==> src/rtl/hack_screen_pkg.sv <==
// Shared constants and pixel types for the Hack screen scan-out path.
// The screen is 512x256 monochrome, stored as 8192 16-bit words, 32 words per row.
package hack_screen_pkg;

    localparam int SCREEN_W      = 512;
    localparam int SCREEN_H      = 256;
    localparam int WORDS_PER_ROW = 32;
    localparam int VRAM_AW       = 13;

    typedef struct packed {
        logic [4:0] r;
        logic [5:0] g;
        logic [4:0] b;
    } rgb565_t;

    function automatic rgb565_t rgb565_unpack(input logic [15:0] raw);
        return rgb565_t'(raw);
    endfunction

endpackage

==> src/rtl/hack_screen_scanout_sync.sv <==
// One-cycle register for the LCD sync strobes so that they line up with the registered pixel colour.
module lcd_sync_delay (
    input  logic dclk,
    input  logic reset,
    input  logic de_in,
    input  logic hs_in,
    input  logic vs_in,
    output logic lcd_de,
    output logic lcd_hs,
    output logic lcd_vs
);

    logic [2:0] sync_d;
    logic [2:0] sync_q;

    always_comb begin
        sync_d = {de_in, hs_in, vs_in};
    end

    always_ff @(posedge dclk or posedge reset) begin
        if (reset) begin
            sync_q <= 3'b000;
        end else begin
            sync_q <= sync_d;
        end
    end

    assign lcd_de = sync_q[2];
    assign lcd_hs = sync_q[1];
    assign lcd_vs = sync_q[0];

endmodule

==> src/rtl/hack_screen_scanout.sv <==
// Hack screen scan-out: windows the 512x256 Hack framebuffer onto the LCD timing stream.
// Build option HACK_SCANOUT_BORDER_EN: out-of-window active pixels use BORDER_RGB instead of black.
module hack_screen_scanout
    import hack_screen_pkg::*;
#(
    parameter int          V_OFFSET   = 8,
    parameter int          H_WORD_OFF = 1,
    parameter int          H_PIXELS   = 480,
    parameter logic        VS_POL     = 1'b0,
    parameter logic [15:0] FG_RGB     = 16'h0000,
    parameter logic [15:0] BG_RGB     = 16'hFFFF,
    parameter logic [15:0] BORDER_RGB = 16'h001F
) (
    input  logic               dclk,
    input  logic               reset,
    input  logic               de_in,
    input  logic               hs_in,
    input  logic               vs_in,
    output logic               vram_rd,
    output logic [VRAM_AW-1:0] vram_addr,
    input  logic [15:0]        vram_data,
    output logic               lcd_de,
    output logic               lcd_hs,
    output logic               lcd_vs,
    output logic [4:0]         lcd_r,
    output logic [5:0]         lcd_g,
    output logic [4:0]         lcd_b
);

    localparam int                 H_CLAMP  = (H_PIXELS < SCREEN_W) ? H_PIXELS : SCREEN_W;
    localparam logic [9:0]         H_LIMIT  = 10'(H_CLAMP);
    localparam logic [9:0]         V_FIRST  = 10'(V_OFFSET);
    localparam logic [9:0]         V_END    = 10'(V_OFFSET + SCREEN_H);
    localparam logic [VRAM_AW-1:0] WORD_OFF = VRAM_AW'(H_WORD_OFF);

`ifdef HACK_SCANOUT_BORDER_EN
    localparam logic [15:0] OUT_BORDER = BORDER_RGB;
`else
    // Without the border option the surround is black; the colour parameter is masked away.
    localparam logic [15:0] OUT_BORDER = BORDER_RGB & 16'h0000;
`endif

    logic               synced_q, synced_d;
    logic               vs_prev_q, vs_prev_d;
    logic [9:0]         line_q, line_d;
    logic [9:0]         x_q, x_d;
    logic [15:0]        buf_q, buf_d;
    logic [15:0]        shreg_q, shreg_d;
    logic               rd_valid_q, rd_valid_d;
    logic               vram_rd_q, vram_rd_d;
    logic [VRAM_AW-1:0] addr_q, addr_d;
    rgb565_t            rgb_q, rgb_d;

    logic vs_edge;
    logic de_fall;
    logic win;
    logic pix_bit;

    function automatic logic in_rows(input logic [9:0] line);
        return (line >= V_FIRST) && (line < V_END);
    endfunction

    function automatic logic [VRAM_AW-1:0] word_addr(input logic [9:0] line, input logic [5:0] word);
        logic [7:0] row;
        row = 8'(line - V_FIRST);
        return VRAM_AW'(row) * VRAM_AW'(WORDS_PER_ROW) + WORD_OFF + VRAM_AW'(word);
    endfunction

    lcd_sync_delay u_sync (
        .dclk   (dclk),
        .reset  (reset),
        .de_in  (de_in),
        .hs_in  (hs_in),
        .vs_in  (vs_in),
        .lcd_de (lcd_de),
        .lcd_hs (lcd_hs),
        .lcd_vs (lcd_vs)
    );

    // The delayed DE doubles as the previous-cycle DE for falling-edge detection.
    always_comb begin
        synced_d   = synced_q;
        vs_prev_d  = vs_in;
        line_d     = line_q;
        x_d        = x_q;
        buf_d      = buf_q;
        shreg_d    = shreg_q;
        rd_valid_d = vram_rd_q;
        vram_rd_d  = 1'b0;
        addr_d     = addr_q;
        rgb_d      = '0;
        pix_bit    = 1'b0;

        vs_edge = (vs_in == VS_POL) && (vs_prev_q != VS_POL);
        de_fall = lcd_de && !de_in;
        win     = synced_q && in_rows(line_q) && (x_q < H_LIMIT);

        if (rd_valid_q) begin
            buf_d = vram_data;
        end

        if (de_in) begin
            if (x_q != 10'h3FF) begin
                x_d = x_q + 10'd1;
            end
            if (win) begin
                pix_bit = (x_q[3:0] == 4'd0) ? buf_q[0] : shreg_q[x_q[3:0]];
                rgb_d   = rgb565_unpack(pix_bit ? FG_RGB : BG_RGB);
                if (x_q[3:0] == 4'd0) begin
                    shreg_d   = buf_q;
                    vram_rd_d = 1'b1;
                    addr_d    = word_addr(line_q, x_q[9:4] + 6'd1);
                end
            end else begin
                rgb_d = rgb565_unpack(OUT_BORDER);
            end
        end

        // A frame start overrides a coincident end-of-line.
        if (vs_edge) begin
            line_d   = 10'd0;
            x_d      = 10'd0;
            synced_d = 1'b1;
            if (in_rows(10'd0)) begin
                vram_rd_d = 1'b1;
                addr_d    = word_addr(10'd0, 6'd0);
            end
        end else if (de_fall) begin
            line_d = (line_q == 10'h3FF) ? line_q : line_q + 10'd1;
            x_d    = 10'd0;
            if (synced_q && in_rows(line_d)) begin
                vram_rd_d = 1'b1;
                addr_d    = word_addr(line_d, 6'd0);
            end
        end
    end

    always_ff @(posedge dclk or posedge reset) begin
        if (reset) begin
            synced_q   <= 1'b0;
            vs_prev_q  <= VS_POL;
            line_q     <= '0;
            x_q        <= '0;
            buf_q      <= '0;
            shreg_q    <= '0;
            rd_valid_q <= 1'b0;
            vram_rd_q  <= 1'b0;
            addr_q     <= '0;
            rgb_q      <= '0;
        end else begin
            synced_q   <= synced_d;
            vs_prev_q  <= vs_prev_d;
            line_q     <= line_d;
            x_q        <= x_d;
            buf_q      <= buf_d;
            shreg_q    <= shreg_d;
            rd_valid_q <= rd_valid_d;
            vram_rd_q  <= vram_rd_d;
            addr_q     <= addr_d;
            rgb_q      <= rgb_d;
        end
    end

    assign vram_rd   = vram_rd_q;
    assign vram_addr = addr_q;
    assign lcd_r     = rgb_q.r;
    assign lcd_g     = rgb_q.g;
    assign lcd_b     = rgb_q.b;

endmodule

==> config.mk <==
export PLATFORM = asap7
export DESIGN_NAME = hack_screen_scanout
export DESIGN_NICKNAME = d
export VERILOG_FILES = /design/src/rtl/hack_screen_pkg.sv /design/src/rtl/hack_screen_scanout_sync.sv /design/src/rtl/hack_screen_scanout.sv
export SDC_FILE = /design/constraint.sdc
export NUM_CORES = 1
export LEC_CHECK = 0
export BUFFER_PORTS_ARGS = -buffer_cell BUFx2_ASAP7_75t_R
export CORE_ASPECT_RATIO = 2
export CORE_MARGIN = 1
export CORE_UTILIZATION = 41
export CORNER = TC
export CTS_BUF_LIST = BUFx4_ASAP7_75t_R BUFx8_ASAP7_75t_R
export DETAILED_ROUTE_END_ITERATION = 8
export PLACE_DENSITY_LB_ADDON = 0.2
export SKIP_LAST_GASP = 1
export SYNTH_ARGS = -nofsm -noshare
export SYNTH_HDL_FRONTEND = slang
export SYNTH_SLANG_ARGS = --single-unit
export TNS_END_PERCENT = 10
==> constraint.sdc <==
# times in ps, capacitances in fF
create_clock -name dclk -period 1121 [get_ports dclk]
set_input_delay 112.1 -clock dclk [delete_from_list [all_inputs] [get_ports dclk]]
set_output_delay 112.1 -clock dclk [all_outputs]
set_load 3 [all_outputs]
## After elaboration in Yosys (flattened, before gate mapping)

Index checks and enable logic that the tools add are counted.

| storage, ports and cells | value |
|---|---|
| flip-flop bits (word level) | 88 |
| bits in latches | 0 |
| bits in writable memories | 0 |
| memory bits (read-only) | 0 |
| input bits | 21 |
| output and inout bits | 33 |
| word-level logic and storage cells | 69 |
| memories kept | 0 |

| cells by class | value |
|---|---|
| $add $sub $neg | 8 |
| multipliers | 0 |
| div/mod/pow operators | 0 |
| $lt $le $gt $ge | 6 |
| eq/ne operators | 2 |
| shift-type cells | 0 |
| muxes and demuxes | 25 |
| bitwise logic cells | 1 |
| reductions and logical operators | 14 |

Operators with widths:

| kind | number |
|---|---|
| $mux W13 | 6 |
| $mux W10 | 7 |
| $mux W16 | 3 |
| $lt A10 B9 Y1 const B | 3 |
| $add A13 B1 Y13 const B | 2 |
| $add A10 B1 Y10 const B | 2 |
| $ge A10 B4 Y1 const B | 2 |
| $sub A8 B4 Y8 const B | 2 |
| $add A13 B6 Y13 | 1 |
| $eq A10 B10 Y1 const B | 1 |
| $ne A10 B10 Y1 const B | 1 |
| $mux W1 | 8 |
| $logic_and A1 B1 Y1 | 7 |
| $add A6 B1 Y6 const B | 1 |
| $reduce_bool A3 Y1 | 2 |
| $lt A4 B5 Y1 const B | 1 |
| $bmux W1 S4 | 1 |
| $logic_not A4 Y1 | 1 |
| $reduce_and A3 Y1 | 1 |
| $reduce_and A2 Y1 | 1 |
| $reduce_bool A2 Y1 | 1 |
| $logic_not A1 Y1 | 1 |
| $not A1 Y1 | 1 |

## Logic depth before layout (Yosys ltp)

Gate-level depths: netlist (run 1).

| logic depth | value |
|---|---|
| word-level depth | 9 |
| depth in mapped cells | 13 |
| gate-level depth less buffers | 11 |

## Modules after synthesis

From an unflattened synthesis (run 1), not the netlist that was laid out.

| second synthesis, totals | value |
|---|---|
| cell total of the unflattened synthesis | 419 |
| area total of the unflattened synthesis | 60.113 um^2 |

Modules (own cells, without submodules):

| module | instances | cells an instance | area an instance (um^2) | sequential area each (um^2) |
|---|---|---|---|---|
| hack_screen_scanout | 1 | 411 | 58.641 | 26.536 |
| lcd_sync_delay | 1 | 8 | 1.473 | 1.137 |

## Worst setup path after synthesis (run 1)

OpenSTA, ideal clock, no wires.

| timing | value |
|---|---|
| path type | register -> register |
| start | reg x_q[5] |
| end | reg addr_q[11] (netlist: vram_addr[11]) |
| library setup time | 18.8 ps |
| arrival time | 413.4 ps |
| data required time | 1102.2 ps |
| path slack | 688.8 ps |
| cell stages (with the launch flop) | 14 |
| buffers on the path | 2 |
| clock period less this slack | 432.2 ps |
| cells stage by stage | DFFASRHQNx1 > BUFx2 > OR3x1 > OR2x2 > BUFx2 > NOR2x1 > XNOR2x2 > FAx1 > INVx1 > OR3x1 > AND3x1 > XNOR2x2 > AO21x1 > AO21x2 |

| on the way | value |
|---|---|
| word-level cells in the longest chain between the ends | 8 |
| elaborated cells between the ends (all ways) | 10 |
| those cells by class | add/sub (2); order compare (1); mux (6); reduce/logical (1) |

RTL lines:

| element | line | source |
|---|---|---|
| from (decl) | hack_screen_scanout.sv:46 | `logic [9:0] x_q, x_d;` |
| from (signal assigned) | hack_screen_scanout.sv:143 | `x_q <= '0;` |
| from (signal assigned) | hack_screen_scanout.sv:154 | `x_q <= x_d;` |
| $add A6 B1 Y6 | hack_screen_scanout.sv:112 | `addr_d = word_addr(line_q, x_q[9:4] + 6'd1);` |
| $add A13 B6 Y13 | hack_screen_scanout.sv:66 | `return VRAM_AW'(row) * VRAM_AW'(WORDS_PER_ROW) + WORD_OFF + VRAM_AW'(word);` |
| $mux W13 | hack_screen_scanout.sv:109 | `if (x_q[3:0] == 4'd0) begin` |
| $mux W13 * | hack_screen_scanout.sv:106 | `if (win) begin` |
| $mux W13 * | hack_screen_scanout.sv:102 | `if (de_in) begin` |
| $mux W13 | hack_screen_scanout.sv:131 | `if (synced_q && in_rows(line_d)) begin` |
| $mux W13 | hack_screen_scanout.sv:128 | `end else if (de_fall) begin` |
| $mux W13 * | hack_screen_scanout.sv:120 | `if (vs_edge) begin` |
| to (signal assigned) | hack_screen_scanout.sv:159 | `addr_q <= addr_d;` |
| to (decl) | hack_screen_scanout.sv:51 | `logic [VRAM_AW-1:0] addr_q, addr_d;` |

Mark *: on every way between the ends. The rest lies on a longest branch, timed or not.
A chain may end at the register's enable or synchronous reset.

## Final worst setup path (run 1)

Same ends and word-level chain as after synthesis.

==> impl_results.md, run 1 <==
* Vias at 3765
* Number of clock sinks at 72
* Total overflow reported by the global router at 0
* Setup crit end kind: flop
* HPWL Detailed at 801 µm
* Internal power at 0.000162 W
* PnR worst setup slack at 669 ps
* Top cell type's share of synthesized area at 0.463
* ANT cells at 0
* Clock share of power at 0.180
* Combinational share of power at 0.361
* DIE WIDTH at 10.5 µm
* DRC Markers at 0
* Starting density of the core at 0.418
* Peak fanout along the critical path at 8
* Unrepaired setup endpoints after global routing: no
* Post-synthesis area per instance at 0.143 µm²
* Peak supply drop at 982 µV
* Final setup TNS at 0 ps
* M2 track demand over resource in global routing at 0.113
* Via count of the first global-routing pass at 3662
* Number of failing setup endpoints in the final timing report at 0
* Launching instance or port of the critical path: x_q[5]$_DFFE_PP0P_
* M3 track utilization from global routing at 0.164
* Outcome: completed
* Post-cts hold buffer count at 0
* Number of setup buffers added after CTS at 0
* Power share of the sequential group at 0.459
* Class of the most critical hold timing path: input port to flop
* Clock insertion delay at the later pin of the skew report at 64 ps
* Cell type with the largest total area after synthesis: DFFASRHQNx1_ASAP7_75t_R
* Net switching power figure at 0.0000892 W
* Buffer type at the clock tree root: BUFx4_ASAP7_75t_R
* Post-cts resize count at 0
* Netlist area before placement at 59.0 µm²
* Dpl ws at 672 ps
* Tightest Pin Transition at 224 ps
* Number of CTS-inserted buffers at 9
* Clock skew at 4.71 ps
* Worst hold slack at 47.6 ps
* Flip-flop and latch count after synthesis at 72
* Proportion of synthesized chip area in sequential cells at 0.463
* Remaining number of nets flagged by the antenna check after routing at 0
* Number of top-level design ports at 54
* Maximum clock frequency at 2210 MHz
* Area grow syn2layout at 14.7%
* Leading cell types by total area after synthesis: DFFASRHQNx1_ASAP7_75t_R (46%), NAND2x1_ASAP7_75t_R (7.0%), BUFx2_ASAP7_75t_R (4.6%)
* Leakage component of the power at 44.0 nW
* Core outline area at 141 µm²
* Count of endpoints failing hold in the final timing report at 0
* Max Cap Violations at 0
* First-pass GRT wire length at 1.72 mm
* Startpoint types: flop
* Critical Path AT at 500 ps
* Vias per inst at 5.94
* M4 layer usage reported by global route at 0.0205
* First-pass DRT Iterations at 4
* Row cnt at 62
* Count of input and output buffers at 53
* Required time of the critical path at 1168 ps
* Chip height at 19.0 µm
* Final critical-path share of the clock period at 0.403
* Overall die area at 199 µm²
* Share of layout cells above drive strength 1 at 0.329
* Drt first-iter violations at 66
* Reg2reg start: x_q[5]$_DFFE_PP0P_
* CTS tree: done
* Worst Min Path Start: vs_in
* Cell area power density at 3720 nW/µm²
* Number of unique standard cell types used by synthesis at 33
* Post-synth ARST share at 1.00
* Routed wire length per instance at 1.69 µm
* Fill cells at 806
* Number of warnings issued by yosys at 1
* Post-layout min period at 452 ps
* Total number of nets in the final design at 527
* Switching share of power at 0.354
* Count of final max-slew check failures at 0
* Reg clk slew, reported paths at 23 ps
* Start-to-end type of the worst setup path: flop to flop
* Total routing resource utilization after global routing at 0.0683
* Final Routed Wirelength at 1.07 mm
* Commonest register cell after synthesis: DFFASRHQNx1_ASAP7_75t_R
* Busiest metal layer after global routing: M3
* Instance count of the mapped netlist at 412
* Pin count of the biggest net entering global routing at 73
* Weighted congestion reported at the end of routability-driven placement at 0.566
* Slew margin rel. at 0.299
* H-tree depth reported by CTS at 3
* Largest buffer count on any clock path at 2
[final timing paths]
path	endpoint	slack, ps	depth (start not counted)
setup / recovery	vram_addr[11]$_DFF_PP0_	669	11
hold / removal	u_sync.sync_q[0]$_DFF_PP0_	48	1
setup reg to reg	vram_addr[11]$_DFF_PP0_	669	11
hold reg to reg	rd_valid_q$_DFF_PP0_	50	1
max in group asynchronous	shreg_q[3]$_DFFE_PP0P_	960	3
min in group asynchronous	shreg_q[14]$_DFFE_PP0P_	107	3
[final cells by class]
type	count	area, µm²	share of cell area
tap	124	3.62	0.0535
clock buffer	10	1.02	0.0151
tie	72	3.15	0.0466
sequential	72	27.3	0.404
inverter	38	1.68	0.0248
clock inverter	6	0.423	0.00625
timing repair buffer	57	4.21	0.0623
multi-input combinational	255	26.2	0.388
[power groups by stage]
stage | Sequential (W) | Combinational, W | Clock (W)
6_report | 0.000115 | 0.0000909 | 0.0000453
3_3_place_gp | 0.000118 | 0.0000907 | 0
3_5_place_dp | 0.000118 | 0.0000914 | 0
2_1_floorplan | 0.000114 | 0.0000820 | 0
5_1_grt | 0.000117 | 0.0000959 | 0.0000488
4_1_cts | 0.000116 | 0.0000918 | 0.0000466
[synthesized netlist by cell type (all sizes together) (5+ instances only)]
cell type  number
NAND2          48
OAI21          14
OA211          17
AO21           16
OR3            14
AND2           24
OR5             5
AOI21          18
BUF            46
AND3           17
AND4            5
OA21           25
DFFASRHQN      72
INV            38
OR2            11
XNOR2           7
XOR2            6
NOR2           12
[stage by stage]
step | cell area [µm²] | instances | utilization | total power [W]
2_1_floorplan | 62.1 | 483 | - | 0.000196
4_1_cts | 67.6 | 634 | 0.480 | 0.000254
6_report | 67.6 | 634 | 0.480 | 0.000252
3_3_place_gp | 66.2 | 618 | 0.469 | 0.000208
5_1_grt | 67.6 | 634 | 0.480 | 0.000262
3_5_place_dp | 66.2 | 618 | 0.469 | 0.000209
[cells in the final DEF, fill, tap and decap left out]
master                   count
OR4x1_ASAP7_75t_R            3
OR2x2_ASAP7_75t_R           11
NOR3x1_ASAP7_75t_R           2
INVx2_ASAP7_75t_R            4
AO21x1_ASAP7_75t_R          15
AOI211x1_ASAP7_75t_R         3
INVx4_ASAP7_75t_R            2
NAND2x1_ASAP7_75t_R         47
BUFx2_ASAP7_75t_R           53
OR3x1_ASAP7_75t_R           13
AND4x1_ASAP7_75t_R           5
AND5x1_ASAP7_75t_R           3
XNOR2x2_ASAP7_75t_R          7
AND2x2_ASAP7_75t_R          24
AND3x1_ASAP7_75t_R          17
NAND3x1_ASAP7_75t_R          2
TIEHIx1_ASAP7_75t_R         72
BUFx3_ASAP7_75t_R            4
AO21x2_ASAP7_75t_R           1
BUFx4_ASAP7_75t_R           10
OAI21x1_ASAP7_75t_R         14
NAND2x2_ASAP7_75t_R          1
OA21x2_ASAP7_75t_R          25
OR3x2_ASAP7_75t_R            1
OR5x1_ASAP7_75t_R            5
XOR2x2_ASAP7_75t_R           6
AOI21x1_ASAP7_75t_R         18
AO32x1_ASAP7_75t_R           1
OA211x2_ASAP7_75t_R         17
OA22x2_ASAP7_75t_R           1
NOR2x1_ASAP7_75t_R          12
INVx1_ASAP7_75t_R           37
DFFASRHQNx1_ASAP7_75t_R     72
INVx3_ASAP7_75t_R            1
FAx1_ASAP7_75t_R             1
[layer usage]
metal	up-vias	routed length [µm]
M4	55	52
M2	2114	345
M3	137	625
M5	0	51
M1	1459	-
M7	-	0
M6	0	0
[sequential cells by signal, indices dropped and copies added, names as in the netlist]
| signal | cells |
|---|---|
| vram_addr | 13 |
| synced_q | 1 |
| shreg_q | 16 |
| lcd_b | 1 |
| u_sync.sync_q | 3 |
| vram_rd | 1 |
| buf_q | 16 |
| rd_valid_q | 1 |
| line_q | 10 |
| x_q | 10 |
[kinds of logic (layout without fill, tap and decap cells)]
| logic type | Yosys count | count (layout) | share of synthesized area |
|---|---|---|---|
| fa+ha+maj | 1 | 1 | 0.00346 |
| other cells | 1 | 72 | 0.000741 |
| simple gates | 146 | 146 | 0.229 |
| flops | 72 | 72 | 0.463 |
| buf+inv | 84 | 111 | 0.0917 |
| xor+xnor | 13 | 13 | 0.0353 |
| compound gates | 95 | 95 | 0.177 |
[critical path, stage by stage (launching register included)]
cell	delay, ps
DFFASRHQNx1_ASAP7_75t_R	89
OR3x1_ASAP7_75t_R	56
OR2x2_ASAP7_75t_R	42
NOR2x1_ASAP7_75t_R	15
XNOR2x2_ASAP7_75t_R	40
FAx1_ASAP7_75t_R	23
INVx1_ASAP7_75t_R	20
OR3x1_ASAP7_75t_R	48
AND3x1_ASAP7_75t_R	32
XNOR2x2_ASAP7_75t_R	31
AO21x1_ASAP7_75t_R	18
AO21x2_ASAP7_75t_R	21
(Power assumes the default switching activity.)
==> run 2: changes to the inputs <==
==> constraint.sdc (replaced) <==
# times in ps, capacitances in fF
create_clock -name dclk -period 400 [get_ports dclk]
set_input_delay 40 -clock dclk [delete_from_list [all_inputs] [get_ports dclk]]
set_output_delay 40 -clock dclk [all_outputs]
set_load 3 [all_outputs]
==> run 2 against run 1 <==
Compared with the run above: register-to-register slack lost 650 ps; total power rose to 2.9 times the previous value; hold slack lost 42 ps; via count up 5.7%; die area stayed put; sequential share of layout area decreased by 2.0 points; clock-buffer cell count did not move; non-clock buffer count rose by 41; maximum frequency rose by 17%; critical endpoint unchanged; largest cell class unchanged.
==> impl_results.md, run 2 (same netlist as run 1, synthesis figures left out) <==
* Outcome: completed
* Total routing resource utilization after global routing at 0.0715
* Max Cap Violations at 0
* Largest buffer count on any clock path at 2
* Setup crit end kind: flop
* Via count of the first global-routing pass at 3930
* Slew margin rel. at 0.471
* Count of final max-slew check failures at 0
* Cell with the largest stage delay on the worst path: DFFASRHQNx1_ASAP7_75t_R
* Unrepaired setup endpoints after global routing: no
* Placed standard-cell area at 68.1 µm²
* Starting density of the core at 0.418
* Area grow syn2layout at 20.6%
* First-pass DRT Iterations at 3
* Buffer type at the clock tree root: BUFx4_ASAP7_75t_R
* Drt first-iter violations at 124
* Routed wire length per instance at 1.69 µm
* Number of clock sinks at 72
* Number of top-level design ports at 54
* Class of the most critical hold timing path: input port to flop
* Leakage component of the power at 49.4 nW
* Clock skew at 4.27 ps
* HPWL Detailed at 883 µm
* Total number of nets in the final design at 568
* Peak fanout along the critical path at 6
* Total overflow reported by the global router at 0
* Count of input and output buffers at 53
* H-tree depth reported by CTS at 3
* Final Routed Wirelength at 1.14 mm
* Clock insertion delay at the later pin of the skew report at 63 ps
* Start-to-end type of the worst setup path: flop to flop
* Number of failing setup endpoints in the final timing report at 0
* Reg clk slew, reported paths at 24 ps
* Maximum clock frequency at 2590 MHz
* Commonest non-fill, non-tap cell in the layout: BUFx2_ASAP7_75t_R
* Cell area power density at 10100 nW/µm²
* Critical Path AT at 433 ps
* Pin count of the biggest net entering global routing at 40
* Most frequent cells in the layout: BUFx2_ASAP7_75t_R (74), DFFASRHQNx1_ASAP7_75t_R (72), TIEHIx1_ASAP7_75t_R (72)
* Vias per inst at 5.90
* Row cnt at 62
* Remaining number of nets flagged by the antenna check after routing at 0
* Worst Hold Path Cells at 2
* Wire length on M4 at 54 µm
* Chip height at 19.0 µm
* Worst hold slack at 5.14 ps
* Worst-case reg-to-reg path depth at 11
* Startpoint types: flop
* Critical Path, Cell by Cell: OR3x2 -> OR2x2 -> NOR2x2 -> XNOR2x2 -> FAx1 -> INVx1 -> OR3x2 -> AND3x1 -> XNOR2x2 -> AO21x1 -> AO21x2
* Weighted congestion reported at the end of routability-driven placement at 0.570
* ANT cells at 0
* M3 layer wire length in the routed design at 707 µm
* Count of non-filler cells in the finished layout at 674
* Required time of the critical path at 447 ps
* Count of endpoints failing hold in the final timing report at 0
* Final critical-path share of the clock period at 0.965
* CTS tree: done
* Share of layout cells above drive strength 1 at 0.384
* Tightest Pin Transition at 169 ps
* Final Instance Area at 71.2 µm²
* Core outline area at 141 µm²
* Peak supply drop at 2810 µV
* Crit-path max cell delay at 64 ps
* Overall die area at 199 µm²
* DIE WIDTH at 10.5 µm
* Post-Place Cells at 638
* M2 routed wirelength after detailed routing at 325 µm
* Number of CTS-inserted buffers at 9
* Vias at 3979
* DRC Markers at 0
* First-pass GRT wire length at 1.83 mm
* Post-layout min period at 386 ps
## run 2: cell type report
cell class	count	area, µm²
fill	766	69.9
sequential	72	27.3
multi-input combinational	255	26.3
timing repair buffer	98	7.61
tap	124	3.62
tie	72	3.15
inverter	38	1.68
clock buffer	10	1.09
clock inverter	5	0.394
## run 2: what timing repair did
item                                    4_1_cts  5_1_grt
endpoints found under the hold margin        19        0
resized for setup                             0        1
hold buffers                                 21        0
endpoints found under the setup margin        0        1
setup buffers                                 0        0
## run 2: per-layer routing
metal / vias to the layer above / part of all wire / GRT usage
M5: 0 / 0.043 / 0.0295
M3: 161 / 0.62 / 0.183
M6: 0 / 0 / 0
M7: - / 0 / 0
M4: 51 / 0.048 / 0.0157
M1: 1540 / - / -
M2: 2227 / 0.29 / 0.112
## run 2: worst paths after layout
kind | startpoint | endpoint | slack [ps]
worst max-delay path | x_q[7]$_DFFE_PP0P_ | vram_addr[11]$_DFF_PP0_ | 14
worst min-delay path | de_in | u_sync.sync_q[2]$_DFF_PP0_ | 5
worst max register to register | x_q[7]$_DFFE_PP0P_ | vram_addr[11]$_DFF_PP0_ | 14
worst min register to register | vram_rd$_DFF_PP0_ | rd_valid_q$_DFF_PP0_ | 47
max in group asynchronous | reset | line_q[7]$_DFFE_PP0P_ | 280
min in group asynchronous | reset | rd_valid_q$_DFF_PP0_ | 12
## run 2: through the flow
step	setup TNS (ps)	utilization	power (W)	worst slack [ps]
5_1_grt	0	0.505	0.000746	3.96
3_3_place_gp	0	0.483	0.000590	20.6
4_1_cts	0	0.505	0.000724	9.27
2_1_floorplan	-38.2	-	0.000548	-12.4
6_report	0	0.505	0.000719	14.0
3_5_place_dp	0	0.483	0.000593	16.0
## run 2: critical path: cells and delay by family, from the launching register on
kind            cells  cell delay [ps]
compound gates      2               38
xor+xnor            2               68
fa+ha+maj           1               21
buf+inv             1               18
flops               1               64
simple gates        5              158
## run 2: where the power goes
group	internal [W]	switching [W]
clock	0.0000544	0.0000774
combinational	0.000137	0.000134
sequential	0.000275	0.0000411
total	0.000466	0.000253
